<file path="src/rtl/mem_arbiter_rr_pkg.sv">
// Shared types and constants for the round-robin memory arbiter.
// Latency: none (definitions only).
// Backpressure: none (definitions only).
package mem_arbiter_rr_pkg;

  // Default bus geometry
  localparam int DEF_AW  = 32;
  localparam int DEF_DW  = 64;
  localparam int DEF_IDW = 4;

  // Fixed master slots
  localparam int MST_ICACHE  = 0;
  localparam int MST_DCACHE  = 1;
  localparam int MST_UNCACHE = 2;

  typedef enum logic [1:0] {
    R_IDLE = 2'd0,
    R_ADDR = 2'd1,
    R_DATA = 2'd2
  } rd_state_e;

  typedef enum logic [1:0] {
    W_IDLE = 2'd0,
    W_SEND = 2'd1,
    W_RESP = 2'd2
  } wr_state_e;

endpackage

</file>
<file path="src/rtl/mem_arbiter_rr_pick.sv">
// Round-robin picker: first requester at or after ptr, wrapping modulo N.
// Latency: purely combinational.
// Backpressure: none; the caller decides when to consume the pick.
module mem_arbiter_rr_pick #(
  parameter int N  = 3,
  parameter int IW = 2
) (
  input  logic [N-1:0]  req,
  input  logic [IW-1:0] ptr,
  output logic [N-1:0]  gnt_oh,
  output logic [IW-1:0] gnt_idx,
  output logic          any_req
);

  // Scan from ptr upward; the first hit wins, later hits are masked by any_req
  always_comb begin
    logic [IW-1:0] j;
    gnt_oh  = '0;
    gnt_idx = '0;
    any_req = 1'b0;
    j       = '0;
    for (int k = 0; k < N; k++) begin
      j = IW'((int'(ptr) + k) % N);
      if (!any_req && req[j]) begin
        any_req    = 1'b1;
        gnt_idx    = j;
        gnt_oh[j]  = 1'b1;
      end
    end
  end

endmodule

</file>
<file path="src/rtl/mem_arbiter_rr.sv">
// N-master arbiter onto one AXI-like port; independent read/write FSMs with round-robin pointers.
// Latency: 1 cycle request->ar/aw_valid; 1 cycle r beat->m_rvalid; 1 cycle b->m_wdone.
// Backpressure: one outstanding txn per path; ar/aw/w valids hold until ready; requests wait while busy.
module mem_arbiter_rr
  import mem_arbiter_rr_pkg::*;
#(
  parameter int N_MST = 3,
  parameter int AW    = DEF_AW,
  parameter int DW    = DEF_DW,
  parameter int IDW   = DEF_IDW
) (
  input  logic                    clk,
  input  logic                    rst,
  input  logic [N_MST-1:0]        m_rreq,
  input  logic [N_MST*AW-1:0]     m_raddr,
  output logic [DW-1:0]           m_rdata,
  output logic [N_MST-1:0]        m_rvalid,
  output logic [N_MST-1:0]        m_rdone,
  input  logic [N_MST-1:0]        m_wreq,
  input  logic [N_MST*AW-1:0]     m_waddr,
  input  logic [N_MST*DW-1:0]     m_wdata,
  input  logic [N_MST*DW/8-1:0]   m_wstrb,
  output logic [N_MST-1:0]        m_wdone,
  output logic                    ar_valid,
  input  logic                    ar_ready,
  output logic [IDW-1:0]          ar_id,
  output logic [AW-1:0]           ar_addr,
  input  logic                    r_valid,
  input  logic [IDW-1:0]          r_id,
  input  logic [DW-1:0]           r_data,
  input  logic                    r_last,
  output logic                    aw_valid,
  input  logic                    aw_ready,
  output logic [IDW-1:0]          aw_id,
  output logic [AW-1:0]           aw_addr,
  output logic                    w_valid,
  input  logic                    w_ready,
  output logic [DW-1:0]           w_data,
  output logic [DW/8-1:0]         w_strb,
  input  logic                    b_valid,
  input  logic [IDW-1:0]          b_id,
  output logic                    stall_o
);

  localparam int IW = (N_MST > 1) ? $clog2(N_MST) : 1;
  localparam int SW = DW / 8;

  rd_state_e        rd_state;
  wr_state_e        wr_state;
  logic [IW-1:0]    rd_ptr, wr_ptr;
  logic [IW-1:0]    rgnt, wgnt;
  logic [N_MST-1:0] rgnt_oh, wgnt_oh;
  logic [N_MST-1:0] r_oh, w_oh;
  logic [IW-1:0]    r_idx, w_idx;
  logic             r_any, w_any;
  logic             aw_done, w_done;
  logic             aw_hs, w_hs;

  function automatic logic [IW-1:0] next_ptr(input logic [IW-1:0] cur);
    return (cur == IW'(N_MST - 1)) ? '0 : cur + 1'b1;
  endfunction

  mem_arbiter_rr_pick #(.N(N_MST), .IW(IW)) u_rd_pick (
    .req     (m_rreq),
    .ptr     (rd_ptr),
    .gnt_oh  (r_oh),
    .gnt_idx (r_idx),
    .any_req (r_any)
  );

  mem_arbiter_rr_pick #(.N(N_MST), .IW(IW)) u_wr_pick (
    .req     (m_wreq),
    .ptr     (wr_ptr),
    .gnt_oh  (w_oh),
    .gnt_idx (w_idx),
    .any_req (w_any)
  );

  assign aw_hs = aw_valid & aw_ready;
  assign w_hs  = w_valid & w_ready;

  // Stall while anyone is asking or either path is busy; forced low in reset
  assign stall_o = rst & ((|m_rreq) | (|m_wreq) | (rd_state != R_IDLE) | (wr_state != W_IDLE));

  // Read path: grant, address phase, then route matching beats to the owner
  always_ff @(posedge clk or negedge rst) begin
    if (!rst) begin
      rd_state <= R_IDLE;
      rd_ptr   <= '0;
      rgnt     <= '0;
      rgnt_oh  <= '0;
      ar_valid <= 1'b0;
      ar_id    <= '0;
      ar_addr  <= '0;
      m_rdata  <= '0;
      m_rvalid <= '0;
      m_rdone  <= '0;
    end else begin
      m_rvalid <= '0;
      m_rdone  <= '0;
      case (rd_state)
        R_IDLE: if (r_any) begin
          rgnt     <= r_idx;
          rgnt_oh  <= r_oh;
          ar_id    <= IDW'(r_idx);
          ar_addr  <= m_raddr[r_idx*AW +: AW];
          ar_valid <= 1'b1;
          rd_state <= R_ADDR;
        end
        R_ADDR: if (ar_ready) begin
          ar_valid <= 1'b0;
          rd_ptr   <= next_ptr(rgnt);
          rd_state <= R_DATA;
        end
        R_DATA: if (r_valid && (r_id == IDW'(rgnt))) begin
          // A master that abandoned its request gets nothing back
          if (|(m_rreq & rgnt_oh)) begin
            m_rdata  <= r_data;
            m_rvalid <= rgnt_oh;
            if (r_last) m_rdone <= rgnt_oh;
          end
          if (r_last) rd_state <= R_IDLE;
        end
        default: rd_state <= R_IDLE;
      endcase
    end
  end

  // Write path: grant, AW and W complete independently, then wait for matching B
  always_ff @(posedge clk or negedge rst) begin
    if (!rst) begin
      wr_state <= W_IDLE;
      wr_ptr   <= '0;
      wgnt     <= '0;
      wgnt_oh  <= '0;
      aw_valid <= 1'b0;
      aw_id    <= '0;
      aw_addr  <= '0;
      w_valid  <= 1'b0;
      w_data   <= '0;
      w_strb   <= '0;
      aw_done  <= 1'b0;
      w_done   <= 1'b0;
      m_wdone  <= '0;
    end else begin
      m_wdone <= '0;
      case (wr_state)
        W_IDLE: if (w_any) begin
          wgnt     <= w_idx;
          wgnt_oh  <= w_oh;
          aw_id    <= IDW'(w_idx);
          aw_addr  <= m_waddr[w_idx*AW +: AW];
          w_data   <= m_wdata[w_idx*DW +: DW];
          w_strb   <= m_wstrb[w_idx*SW +: SW];
          aw_valid <= 1'b1;
          w_valid  <= 1'b1;
          aw_done  <= 1'b0;
          w_done   <= 1'b0;
          wr_state <= W_SEND;
        end
        W_SEND: begin
          if (aw_hs) begin
            aw_valid <= 1'b0;
            aw_done  <= 1'b1;
          end
          if (w_hs) begin
            w_valid <= 1'b0;
            w_done  <= 1'b1;
          end
          if ((aw_done | aw_hs) && (w_done | w_hs)) begin
            wr_ptr   <= next_ptr(wgnt);
            wr_state <= W_RESP;
          end
        end
        W_RESP: if (b_valid && (b_id == IDW'(wgnt))) begin
          if (|(m_wreq & wgnt_oh)) m_wdone <= wgnt_oh;
          wr_state <= W_IDLE;
        end
        default: wr_state <= W_IDLE;
      endcase
    end
  end

endmodule

</file>
<file path="config.mk">
export PLATFORM = ihp-sg13g2
export DESIGN_NAME = mem_arbiter_rr
export DESIGN_NICKNAME = d
export VERILOG_FILES = /design/src/rtl/mem_arbiter_rr_pkg.sv /design/src/rtl/mem_arbiter_rr_pick.sv /design/src/rtl/mem_arbiter_rr.sv
export SDC_FILE = /design/constraint.sdc
export NUM_CORES = 1
export LEC_CHECK = 0
export ABC_AREA = 1
export BUFFER_PORTS_ARGS = -buffer_cell sg13g2_buf_2
export CORE_UTILIZATION = 35
export CTS_CLUSTER_DIAMETER = 120
export CTS_CLUSTER_SIZE = 4
export DETAILED_ROUTE_END_ITERATION = 10
export PLACE_DENSITY = 0.74
export SYNTH_ARGS = -nofsm -noshare
export SYNTH_HDL_FRONTEND = slang
export SYNTH_SLANG_ARGS = --single-unit
</file>
<file path="constraint.sdc">
create_clock -name clk -period 2.8 [get_ports clk]
set_input_delay 0.42 -clock clk [delete_from_list [all_inputs] [get_ports clk]]
set_output_delay 0.42 -clock clk [all_outputs]
set_load 0.005 [all_outputs]
</file>
==> flow_summary_export.csv, run 1 <==
group,metric,value,unit
status,status,"finished with violations",
status,violations,"max-fanout violations",
global_route,grt_usage,11.35,%
yosys,synth.distinct_cells,28,
placement,dp_hpwl,64210,um
placement,place_ws,0.5101,ns
power,p_clk_share,30.1,%
global_route,use_metal4,0.2872,%
critical_path,worstSetupStartpointType,"flip-flop",
clock_tree,clock_latency,0.39,ns
drt,wl_metal2,36790,um
yosys,ys_ff_latch,228,
global_route,top_usage_layer,"Metal2",
yosys,avgSynthCellArea,15.13,um^2
floorplanning,dieHeight,293.9,um
placement,gp_congestion,0.6702,
power,p_switching,5.387,mW
critical_path,end_kind,"flip-flop",
critical_path,required,3.06,ns
power,vdd_drop_max,13700,uV
hold_path,holdPathStages,2,
final_layout,multi_input_area,10550,um^2
critical_path,timing_worst_setup_path_type,"reg2reg",
yosys,yosysWarningCount,1,
yosys,synthTopCellsByArea,"dfrbpq_1 48%, nand2_1 8.3%, nor2b_1 8.2%, nand3_1 7.0%, nand3b_1 5.6%",
final_layout,area_growth,43.95,%
final_layout,layout-drive-gt1-share,33.31,%
final_layout,n_antenna_cell,0,
power,p_per_area,549.5,nW/um^2
placement,port_buffers,710,
drt,dr_wl_metal4,2130,um
global_route,gr-total-overflow,0,
power,power_frac_seq,37.6,%
drt,vias,13699,
floorplanning,core.rowCount,68,
timing,drv_fanout,1,
drt,drtIter0Drc,735,
clock_tree,cts_resized,0,
critical_path,cp.arrival,2.43,ns
floorplanning,start_util,35.35,%
floorplanning,die_x,293.9,um
drt,drt_first_pass_iters,5,
floorplanning,tap_cells,0,
power,comb_power_share,32.2,%
final_layout,final_util,50.89,%
drt,ant_nets,0,
hold_path,min_from,"ar_ready",
timing,setup_violations,0,
timing,post-route-period-util,77.52,%
clock_tree,cts.reportedPaths.clkPinSlew,0.02,ns
yosys,synth_area,23470,um^2
global_route,grt_start_max_net_pins,17,
timing,worstMarginPinSlew,0.3073,ns
clock_tree,cts_setup_buffers,0,
final_layout,nFillCells,3741,
clock_tree,cts_buffer_depth,3,
floorplanning,die-area,86400,um^2
drt,routed_wl,78390,um
floorplanning,core-area,66380,um^2
clock_tree,ctsHoldBuffers,0,
drt,wl_per_cell,32.39,um
power,switching_share,29.02,%
yosys,netlist.area_leader.share,47.60,%
global_route,antenna_found_initial,0,
critical_path,r2r_slack,0.63,ns
clock_tree,htreeDepth,4,
global_route,use_metal2,25.20,%
timing,finalWorstSetupSlack,0.6294,ns
timing,rsz0062_at_grt,"false",
timing,finClkSkew,0.005860,ns
timing,tns,0,ns
yosys,yosysTopAreaCell,"dfrbpq_1",
clock_tree,cts_sinks,228,
critical_path,r2r-end,"aw_addr[26]",
hold_path,hp-class,"in2reg",
drt,vias_per_cell,5.661,
critical_path,reg2regPathDepth,15,
clock_tree,cts_inserted_buffers,74,
clock_tree,cts_tree,"done",
drt,wl_metal3,39430,um
hold_path,worstHoldEndpoint,"rd_state[0]",
clock_tree,ctsRootBufferMaster,"buf_8",
global_route,grt_pass1_vias,14337,
timing,slew_headroom,87.74,%
global_route,grt_use_metal3,20.29,%
yosys,synthCells,1551,
flow_run,max-cap-violations,0,
drt,drc,0,
power,p_leak,2325,nW
timing,hold_viol,0,
yosys,ys_seq_area_share,47.60,%
critical_path,reg2reg_from,"wr_ptr[1]",
timing,finalMaxSlewViolations,0,
floorplanning,io_pins,715,
global_route,grt_pass1_wl,111300,um
final_layout,regArea,11170,um^2
power,p_int,13.17,mW
timing,fmax,460.7,MHz
final_layout,final_nets,2909,
timing,min_period,2.171,ns
critical_path,worstPathMaxFanout,8,
==> power by group through the flow <==
stage / Clock (mW) / Combinational, mW / Sequential (mW)
finish: 5.60 / 5.98 / 6.98
global route: 5.79 / 6.63 / 7.08
CTS: 5.63 / 5.96 / 6.98
detailed placement: 0 / 5.91 / 6.98
global placement: 0 / 5.78 / 6.94
floorplan: 0 / 3.63 / 6.85
==> final cells by class <==
cell class / instances / area share, %
multi-input combinational: 1113 / 31.23
tie: 4 / 0.08594
clock buffer: 81 / 10.81
sequential: 228 / 33.06
inverter: 95 / 1.542
timing repair buffer: 899 / 23.26
==> flip-flops by register name, indices dropped and copies added, names as in the netlist, 3 cells and up <==
signal    flops
ar_addr      32
aw_addr      32
m_rdata      64
m_rdone       3
m_rvalid      3
m_wdone       3
w_data       64
w_strb        8
==> through the flow <==
stage                     hold WS, ns  cell area, um^2  instances  power (mW)
after global placement         0.2927            30130       2339       12.72
after global routing           0.1631            33780       2420       19.50
after detailed placement       0.2963            30130       2339       12.89
after floorplan                0.2686            23490       1554       10.48
final                          0.2084            33780       2420       18.56
after CTS                      0.1702            33780       2420       18.56
==> routing by layer <==
layer / part of all wire (%) / vias to the layer above
Metal5: 0.046 / -
Metal4: 2.7 / 8
Metal3: 50 / 368
Metal2: 47 / 6411
Metal1: - / 6912
==> kinds of logic after synthesis <==
group	count (synthesis)	synth area share [%]
AND/OR/NAND/NOR	947	35.82
flip-flops	228	47.60
buffers and inverters	209	7.415
AO/OA/AOI/OAI	97	3.880
multiplexers	64	4.948
XOR/XNOR	5	0.3093
other	1	0.03093
==> layout by cell type (no fill, tap or decap) <==
master    instances
nor2_2            4
nor2_1           49
nor2b_1         213
or2_1             1
a221oi_1          2
nand2_2           3
xnor2_1           3
inv_2             2
a22oi_1           5
a21o_1            3
buf_2           713
buf_1           183
inv_1            93
dfrbpq_1        228
buf_4             1
buf_8             3
nand3b_1        104
tielo             4
buf_16           80
o21ai_1          15
nand2_1         269
a21oi_1          72
nor3_1           10
mux2_1           64
nand3_1         182
xor2_1            2
nand2b_1        111
nand4_1           1
==> worst max-delay path, cell delays in order, from the launching register on <==
cell and delay (ns):
dfrbpq_1 0.20, inv_2 0.04, nor2_2 0.13, nor2_2 0.13, nand2_2 0.04, nand3_1 0.13, nor2_2 0.11, nand3_1 0.21
buf_2 0.18, buf_1 0.14, buf_1 0.15, buf_1 0.16, buf_1 0.16, nand3b_1 0.07, nand3_1 0.10, nand2_1 0.07
==> synthesized netlist by cell type <==
library cell	number
nor3_1	10
buf_8	13
a21o_1	3
nor2_1	49
nand2_2	3
xor2_1	2
dfrbpq_1	228
nand2_1	269
nand2b_1	111
inv_1	93
nand4_1	1
nand3_1	182
buf_16	1
xnor2_1	3
a21oi_1	72
buf_1	55
nor2_2	4
buf_2	34
nor2b_1	213
buf_4	11
inv_2	2
mux2_1	64
o21ai_1	15
tielo	1
or2_1	1
a22oi_1	5
nand3b_1	104
a221oi_1	2
==> worst max-delay path by stage <==
stage,slack (ns),to,cells after the start,from
after floorplan,1.32,w_data[0],14,m_wreq[0]
after global placement,0.57,w_data[29],11,m_wreq[2]
after detailed placement,0.51,w_data[32],11,m_wreq[1]
after CTS,0.65,aw_addr[26],15,wr_ptr[1]
after global routing,0.43,aw_addr[26],15,wr_ptr[1]
final,0.63,aw_addr[26],15,wr_ptr[1]
(Power assumes the default switching activity.)
==> run 2, diff against run 1 <==
ABC_AREA = 0   (was 1)
PLACE_DENSITY = 0.76   (was 0.74)
clock period = 2 ns   (was 2.8 ns; I/O delays follow)
==> run 2 against run 1 <==
The flow still finishes with violations (max-fanout violations). Critical endpoint is now w_data[18]. First-iteration DRC count increased by 49%. Synthesized area shrank 12%. Power rose by 22%.
==> flow_summary_export.csv, run 2 <==
group,metric,value,unit
flow_run,max-cap-violations,0,
yosys,yosysWarningCount,1,
yosys,yosysTopAreaCell,"dfrbpq_1",
critical_path,reg2reg_from,"wr_ptr[1]",
timing,slew_headroom,81.96,%
global_route,grt_usage,12.44,%
clock_tree,cts.reportedPaths.clkPinSlew,0.02,ns
critical_path,path_cells,"a21o_1, a221oi_1, and2_1, buf_8, buf_1, buf_1, a22oi_1, o21ai_1",
final_layout,biggestRegsByFlops,"m_rdata (64), w_data (64)",
critical_path,slowest_stage,"a221oi_1",
drt,vias_per_cell,6.460,
critical_path,reg2regPathDepth,8,
timing,min_period,1.800,ns
hold_path,worstHoldEndpoint,"m_rdone[0]",
yosys,avgSynthCellArea,18.49,um^2
drt,vias,12874,
critical_path,worstSetupStartpointType,"flip-flop",
critical_path,worstPathMaxFanout,8,
final_layout,final_nets,2482,
floorplanning,die_x,277.4,um
floorplanning,dieHeight,277.4,um
timing,drv_fanout,1,
final_layout,regArea,11170,um^2
final_layout,n_antenna_cell,0,
global_route,antenna_found_initial,0,
power,p_per_area,728.8,nW/um^2
drt,drt_first_pass_iters,5,
critical_path,critPathMaxStageDelay,0.28,ns
power,vdd_drop_max,7756,uV
yosys,netlist_top_cells_count,"228 x dfrbpq_1, 208 x a22oi_1, 183 x o21ai_1, 145 x and2_1, 67 x mux2_1",
yosys,synth_area,20560,um^2
power,p_leak,1952,nW
critical_path,required,2.24,ns
critical_path,timing_worst_setup_path_type,"reg2reg",
final_layout,multi_input_area,7905,um^2
timing,hold_viol,0,
critical_path,r2r_slack,0.20,ns
final_layout,final_util,53.79,%
final_layout,stdcell_area,30990,um^2
clock_tree,htreeDepth,4,
clock_tree,cts_resized,0,
critical_path,end_kind,"flip-flop",
clock_tree,clock_latency,0.39,ns
yosys,ys_ff_latch,228,
timing,worstMarginPinSlew,0.4524,ns
timing,setup_violations,0,
yosys,ys_seq_area_share,54.34,%
drt,ant_nets,0,
status,status,"finished with violations",
timing,post-route-period-util,89.98,%
placement,gp_congestion,0.6106,
timing,fmax,555.7,MHz
floorplanning,core.rowCount,63,
drt,drc,0,
global_route,grt_pass1_wl,106800,um
yosys,synth-main-ff-cell,"dfrbpq_1",
hold_path,hp-class,"in2reg",
critical_path,cp.arrival,2.04,ns
floorplanning,io_pins,715,
final_layout,layout-drive-gt1-share,41.55,%
drt,drtIter0Drc,1096,
yosys,netlist.area_leader.share,54.34,%
floorplanning,start_util,35.69,%
hold_path,holdPathStages,2,
yosys,yosysMostFrequentCell,"dfrbpq_1",
yosys,synthCells,1112,
drt,routed_wl,77130,um
clock_tree,cts_inserted_buffers,74,
floorplanning,die-area,76940,um^2
clock_tree,cts_tree,"done",
timing,rsz0062_at_grt,"false",
floorplanning,core-area,57610,um^2
placement,postPlaceCellArea,27340,um^2
final_layout,area_growth,50.72,%
global_route,gr-total-overflow,0,
hold_path,min_from,"r_last",
final_layout,layout_commonest_cell,"buf_2",
timing,finalMaxSlewViolations,0,
yosys,synth.distinct_cells,27,
final_layout,nFillCells,3111,
status,violations,"max-fanout violations",
placement,dp_hpwl,64020,um
floorplanning,tap_cells,0,
clock_tree,ctsRootBufferMaster,"buf_8",
final_layout,mostFrequentLayoutCells,"733 x buf_2, 228 x dfrbpq_1, 208 x a22oi_1",
clock_tree,ctsHoldBuffers,0,
clock_tree,cts_setup_buffers,0,
timing,tns,0,ns
yosys,synthTopCellsByArea,"dfrbpq_1 54%, a22oi_1 11%, o21ai_1 8.1%, and2_1 6.4%, mux2_1 5.9%",
placement,port_buffers,710,
critical_path,r2r-end,"w_data[18]",
drt,wl_per_cell,38.70,um
global_route,grt_pass1_vias,12878,
global_route,grt_start_max_net_pins,17,
critical_path,cp_common_cell,"buf_1",
clock_tree,cts_sinks,228,
clock_tree,cts_buffer_depth,3,
timing,finClkSkew,0.01206,ns
==> run 2: cell types whose count changed in the layout (fill, tap and decap cells not counted), sizes merged, moves of 103 or more <==
cell,before,now
a22oi,5,208
and2,0,145
nand2,272,52
nand3,182,3
nand3b,104,1
nor2b,213,6
o21ai,15,183
==> run 2: kinds of logic (layout without fill, tap and decap cells) <==
logic type | Yosys count | count (layout) | share of synthesized area, %
AOI/OAI and AO/OA | 437 | 437 | 22.08
xor gates and xnor gates | 4 | 4 | 0.2825
buffers and inverters | 135 | 1013 | 7.195
DFF | 228 | 228 | 54.34
muxes | 67 | 67 | 5.915
other | 1 | 4 | 0.03531
and+or+nand+nor | 240 | 240 | 10.15
==> run 2: through the flow <==
stage / power, mW / hold slack (ns) / cells / worst slack [ns]
after global routing: 23.45 / 0.05614 / 1993 / 0.02623
after detailed placement: 14.66 / 0.2695 / 1912 / 0.06882
after CTS: 22.56 / 0.06367 / 1993 / 0.1911
after floorplan: 11.88 / 0.2537 / 1115 / 0.7212
after global placement: 14.46 / 0.2712 / 1910 / 0.3039
final: 22.58 / 0.1102 / 1993 / 0.2004
==> run 2: power breakdown <==
group	internal [mW]	switching (mW)
registers	8.65	0.712
logic	2.40	2.96
clock network	5.82	2.04
==> run 2: routing by layer <==
metal / global-route usage [%] / share of wire [%] / vias to the layer above / wire length [um]
Metal1: - / - / 6034 / -
Metal2: 31.93 / 53 / 6258 / 40800
Metal3: 18.74 / 42 / 570 / 32260
Metal4: 0.4647 / 5.2 / 12 / 3989
Metal5: 0 / 0.10 / - / 77
==> run 2: worst max path at each step <==
stage          slack (ns)           to       from  cells past startpoint
2_1_floorplan        0.72  aw_addr[31]  m_wreq[0]                      9
3_3_place_gp         0.30   w_data[11]  m_wreq[1]                      8
3_5_place_dp         0.07   w_data[18]  m_wreq[2]                      9
4_1_cts              0.19   w_data[18]  wr_ptr[1]                      8
5_1_grt              0.03   w_data[18]  wr_ptr[1]                      8
6_report             0.20   w_data[18]  wr_ptr[1]                      8
==> run 2: layout make-up <==
type / instances / share of cell area (%)
Sequential cell: 228 / 36.04
Timing Repair Buffer: 923 / 26.41
Multi-Input combinational cell: 748 / 25.51
Clock buffer: 81 / 11.79
Inverter: 9 / 0.1581
Tie cell: 4 / 0.09368
==> run 2: critical path: cells and delay by family (launching register included) <==
kind | cells | cell delay [ns]
simple gates | 1 | 0.28
buf+inv | 3 | 0.58
compound gates | 4 | 0.59
flops | 1 | 0.22
==> run 3, diff against run 2 <==
ABC_AREA = 1   (was 0)
CORE_MARGIN = 25   (was default)
PLACE_DENSITY = 0.74   (was 0.76)
==> run 3 against run 2 <==
The run still ends with max-fanout violations unresolved. Via count up 8.6%. Non-clock buffer count up 1. Critical path depth up 3. Worst hold slack worse by 0.037 ns. Sequential power up 4.5%. Worst setup slack worse by 0.035 ns. First-iteration DRC count down 24%. Final area up 10%. Critical path type unchanged. Critical endpoint is now ar_addr[27]. Largest cell class unchanged.
==> flow_summary_export.csv, run 3 (synthesis gave the netlist of run 1 again) <==
group,metric,value,unit
floorplanning,start_util,35.35,%
floorplanning,io_pins,715,
power,p_int,18.60,mW
final_layout,layout-drive-gt1-share,33.95,%
clock_tree,cts_resized,0,
clock_tree,cts.reportedPaths.clkPinSlew,0.02,ns
clock_tree,cts_sinks,228,
clock_tree,ctsHoldBuffers,0,
global_route,grt_start_max_net_pins,17,
drt,vias,13975,
critical_path,required,2.25,ns
global_route,grt_pass1_wl,119100,um
clock_tree,clock_latency,0.40,ns
clock_tree,cts_tree,"done",
timing,fmax,545.1,MHz
drt,wl_per_cell,35.42,um
critical_path,worstPathMaxFanout,8,
placement,port_buffers,710,
clock_tree,cts_setup_buffers,0,
timing,worstMarginPinSlew,0.2861,ns
final_layout,final_nets,2934,
timing,tns,0,ns
placement,gp_congestion,0.6477,
timing,finalHoldWorstSlack,0.07357,ns
floorplanning,die-area,95440,um^2
power,p_leak,2298,nW
clock_tree,cts_buffer_depth,3,
clock_tree,htreeDepth,4,
drt,drc,0,
power,p_per_area,773.5,nW/um^2
status,status,"finished with violations",
power,p_switching,7.758,mW
power,power.total,26.36,mW
global_route,gr-total-overflow,0,
final_layout,biggestRegsByFlops,"m_rdata (64), w_data (64)",
timing,finalWorstSetupSlack,0.1656,ns
drt,drtIter0Drc,832,
floorplanning,core-area,66380,um^2
timing,drv_fanout,1,
timing,finalMaxSlewViolations,0,
critical_path,end_kind,"flip-flop",
drt,routed_wl,86610,um
status,violations,"max-fanout violations",
floorplanning,die_x,308.9,um
final_layout,area_growth,45.20,%
final_layout,n_antenna_cell,0,
drt,drt_first_pass_iters,5,
hold_path,hp-class,"in2reg",
clock_tree,ctsRootBufferMaster,"buf_8",
power,comb_power_share,32.9,%
final_layout,nFillCells,3771,
floorplanning,dieHeight,308.9,um
drt,ant_nets,0,
global_route,grt_pass1_vias,14469,
critical_path,cp.arrival,2.09,ns
power,p_clk_share,29.9,%
clock_tree,cts_inserted_buffers,74,
critical_path,timing_worst_setup_path_type,"reg2reg",
timing,slew_headroom,88.59,%
power,power_frac_seq,37.1,%
placement,place_ws,0.1752,ns
global_route,grt_usage,11.34,%
drt,vias_per_cell,5.716,
floorplanning,core.rowCount,68,
timing,hold_viol,0,
final_layout,layout_commonest_cell,"buf_2",
timing,finClkSkew,0.01707,ns
power,vdd_drop_max,16990,uV
flow_run,max-cap-violations,0,
timing,post-route-period-util,91.72,%
timing,min_period,1.834,ns
floorplanning,tap_cells,0,
timing,rsz0062_at_grt,"false",
final_layout,mostFrequentLayoutCells,"731 x buf_2, 269 x nand2_1, 228 x dfrbpq_1",
power,switching_share,29.43,%
global_route,antenna_found_initial,0,
critical_path,worstSetupStartpointType,"flip-flop",
timing,setup_violations,0,
placement,dp_hpwl,70970,um
run 3: cell types whose count changed in the layout (fill, tap and decap cells not counted), sizes merged, moves of 103 or more:
cell / change
nand3b: +103
a22oi: -203
nand3: +179
o21ai: -168
and2: -145
nand2: +220
nor2b: +207
run 3: through the flow:
step / cell area [um^2] / std cells / utilization, %
floorplan: 23490 / 1554 / -
global placement: 30420 / 2364 / 45.83
detailed placement: 30420 / 2364 / 45.83
CTS: 34070 / 2445 / 51.33
global route: 34070 / 2445 / 51.33
finish: 34070 / 2445 / 51.33
run 3: worst max-delay path, cell delays in order, from the launching register on:
cell and delay [ns]:
dfrbpq_1 0.23, xnor2_1 0.23, nand2_1 0.11, nand3_1 0.07, nor2_1 0.07, nand2b_1 0.05
nand3_1 0.22, inv_2 0.11, buf_4 0.14, buf_1 0.18, nand3_1 0.15, a21oi_1 0.12
run 3: final cells by class:
class,instances,area [um^2],area share [%]
clock buffers,81,3652,10.72
inverters,95,520.7,1.528
flip-flops and latches,228,11170,32.78
tie cells,4,29.03,0.08520
multi-input cells,1113,10550,30.96
repair buffers,924,8152,23.92
run 3: path summary, 6_finish.rpt:
kind	startpoint	slack (ns)	endpoint	cells past startpoint
min in group asynchronous	rst	0.39	w_data[62]	2
worst min-delay path	ar_ready	0.07	rd_state[0]	2
worst max register to register	rd_ptr[1]	0.17	ar_addr[27]	11
worst min register to register	wgnt_oh[0]	0.30	m_wdone[0]	2
max in group asynchronous	rst	1.06	w_data[1]	4
worst max-delay path	rd_ptr[1]	0.17	ar_addr[27]	11
run 3: power groups by stage:
stage	clock, mW	sequential, mW	combinational, mW
6_report	7.89	9.78	8.68
5_1_grt	8.16	9.91	9.64
4_1_cts	7.93	9.77	8.64
3_5_place_dp	0	9.77	8.54
3_3_place_gp	0	9.71	8.36
2_1_floorplan	0	9.60	5.08
run 3: per-layer routing:
metal,share of wire (%),global-route usage [%],wire length [um],vias up
Metal5,0.11,0,91,-
Metal4,3.0,0.2521,2561,8
Metal3,51,20.57,44430,388
Metal2,46,24.92,39530,6590
Metal1,-,-,-,6989
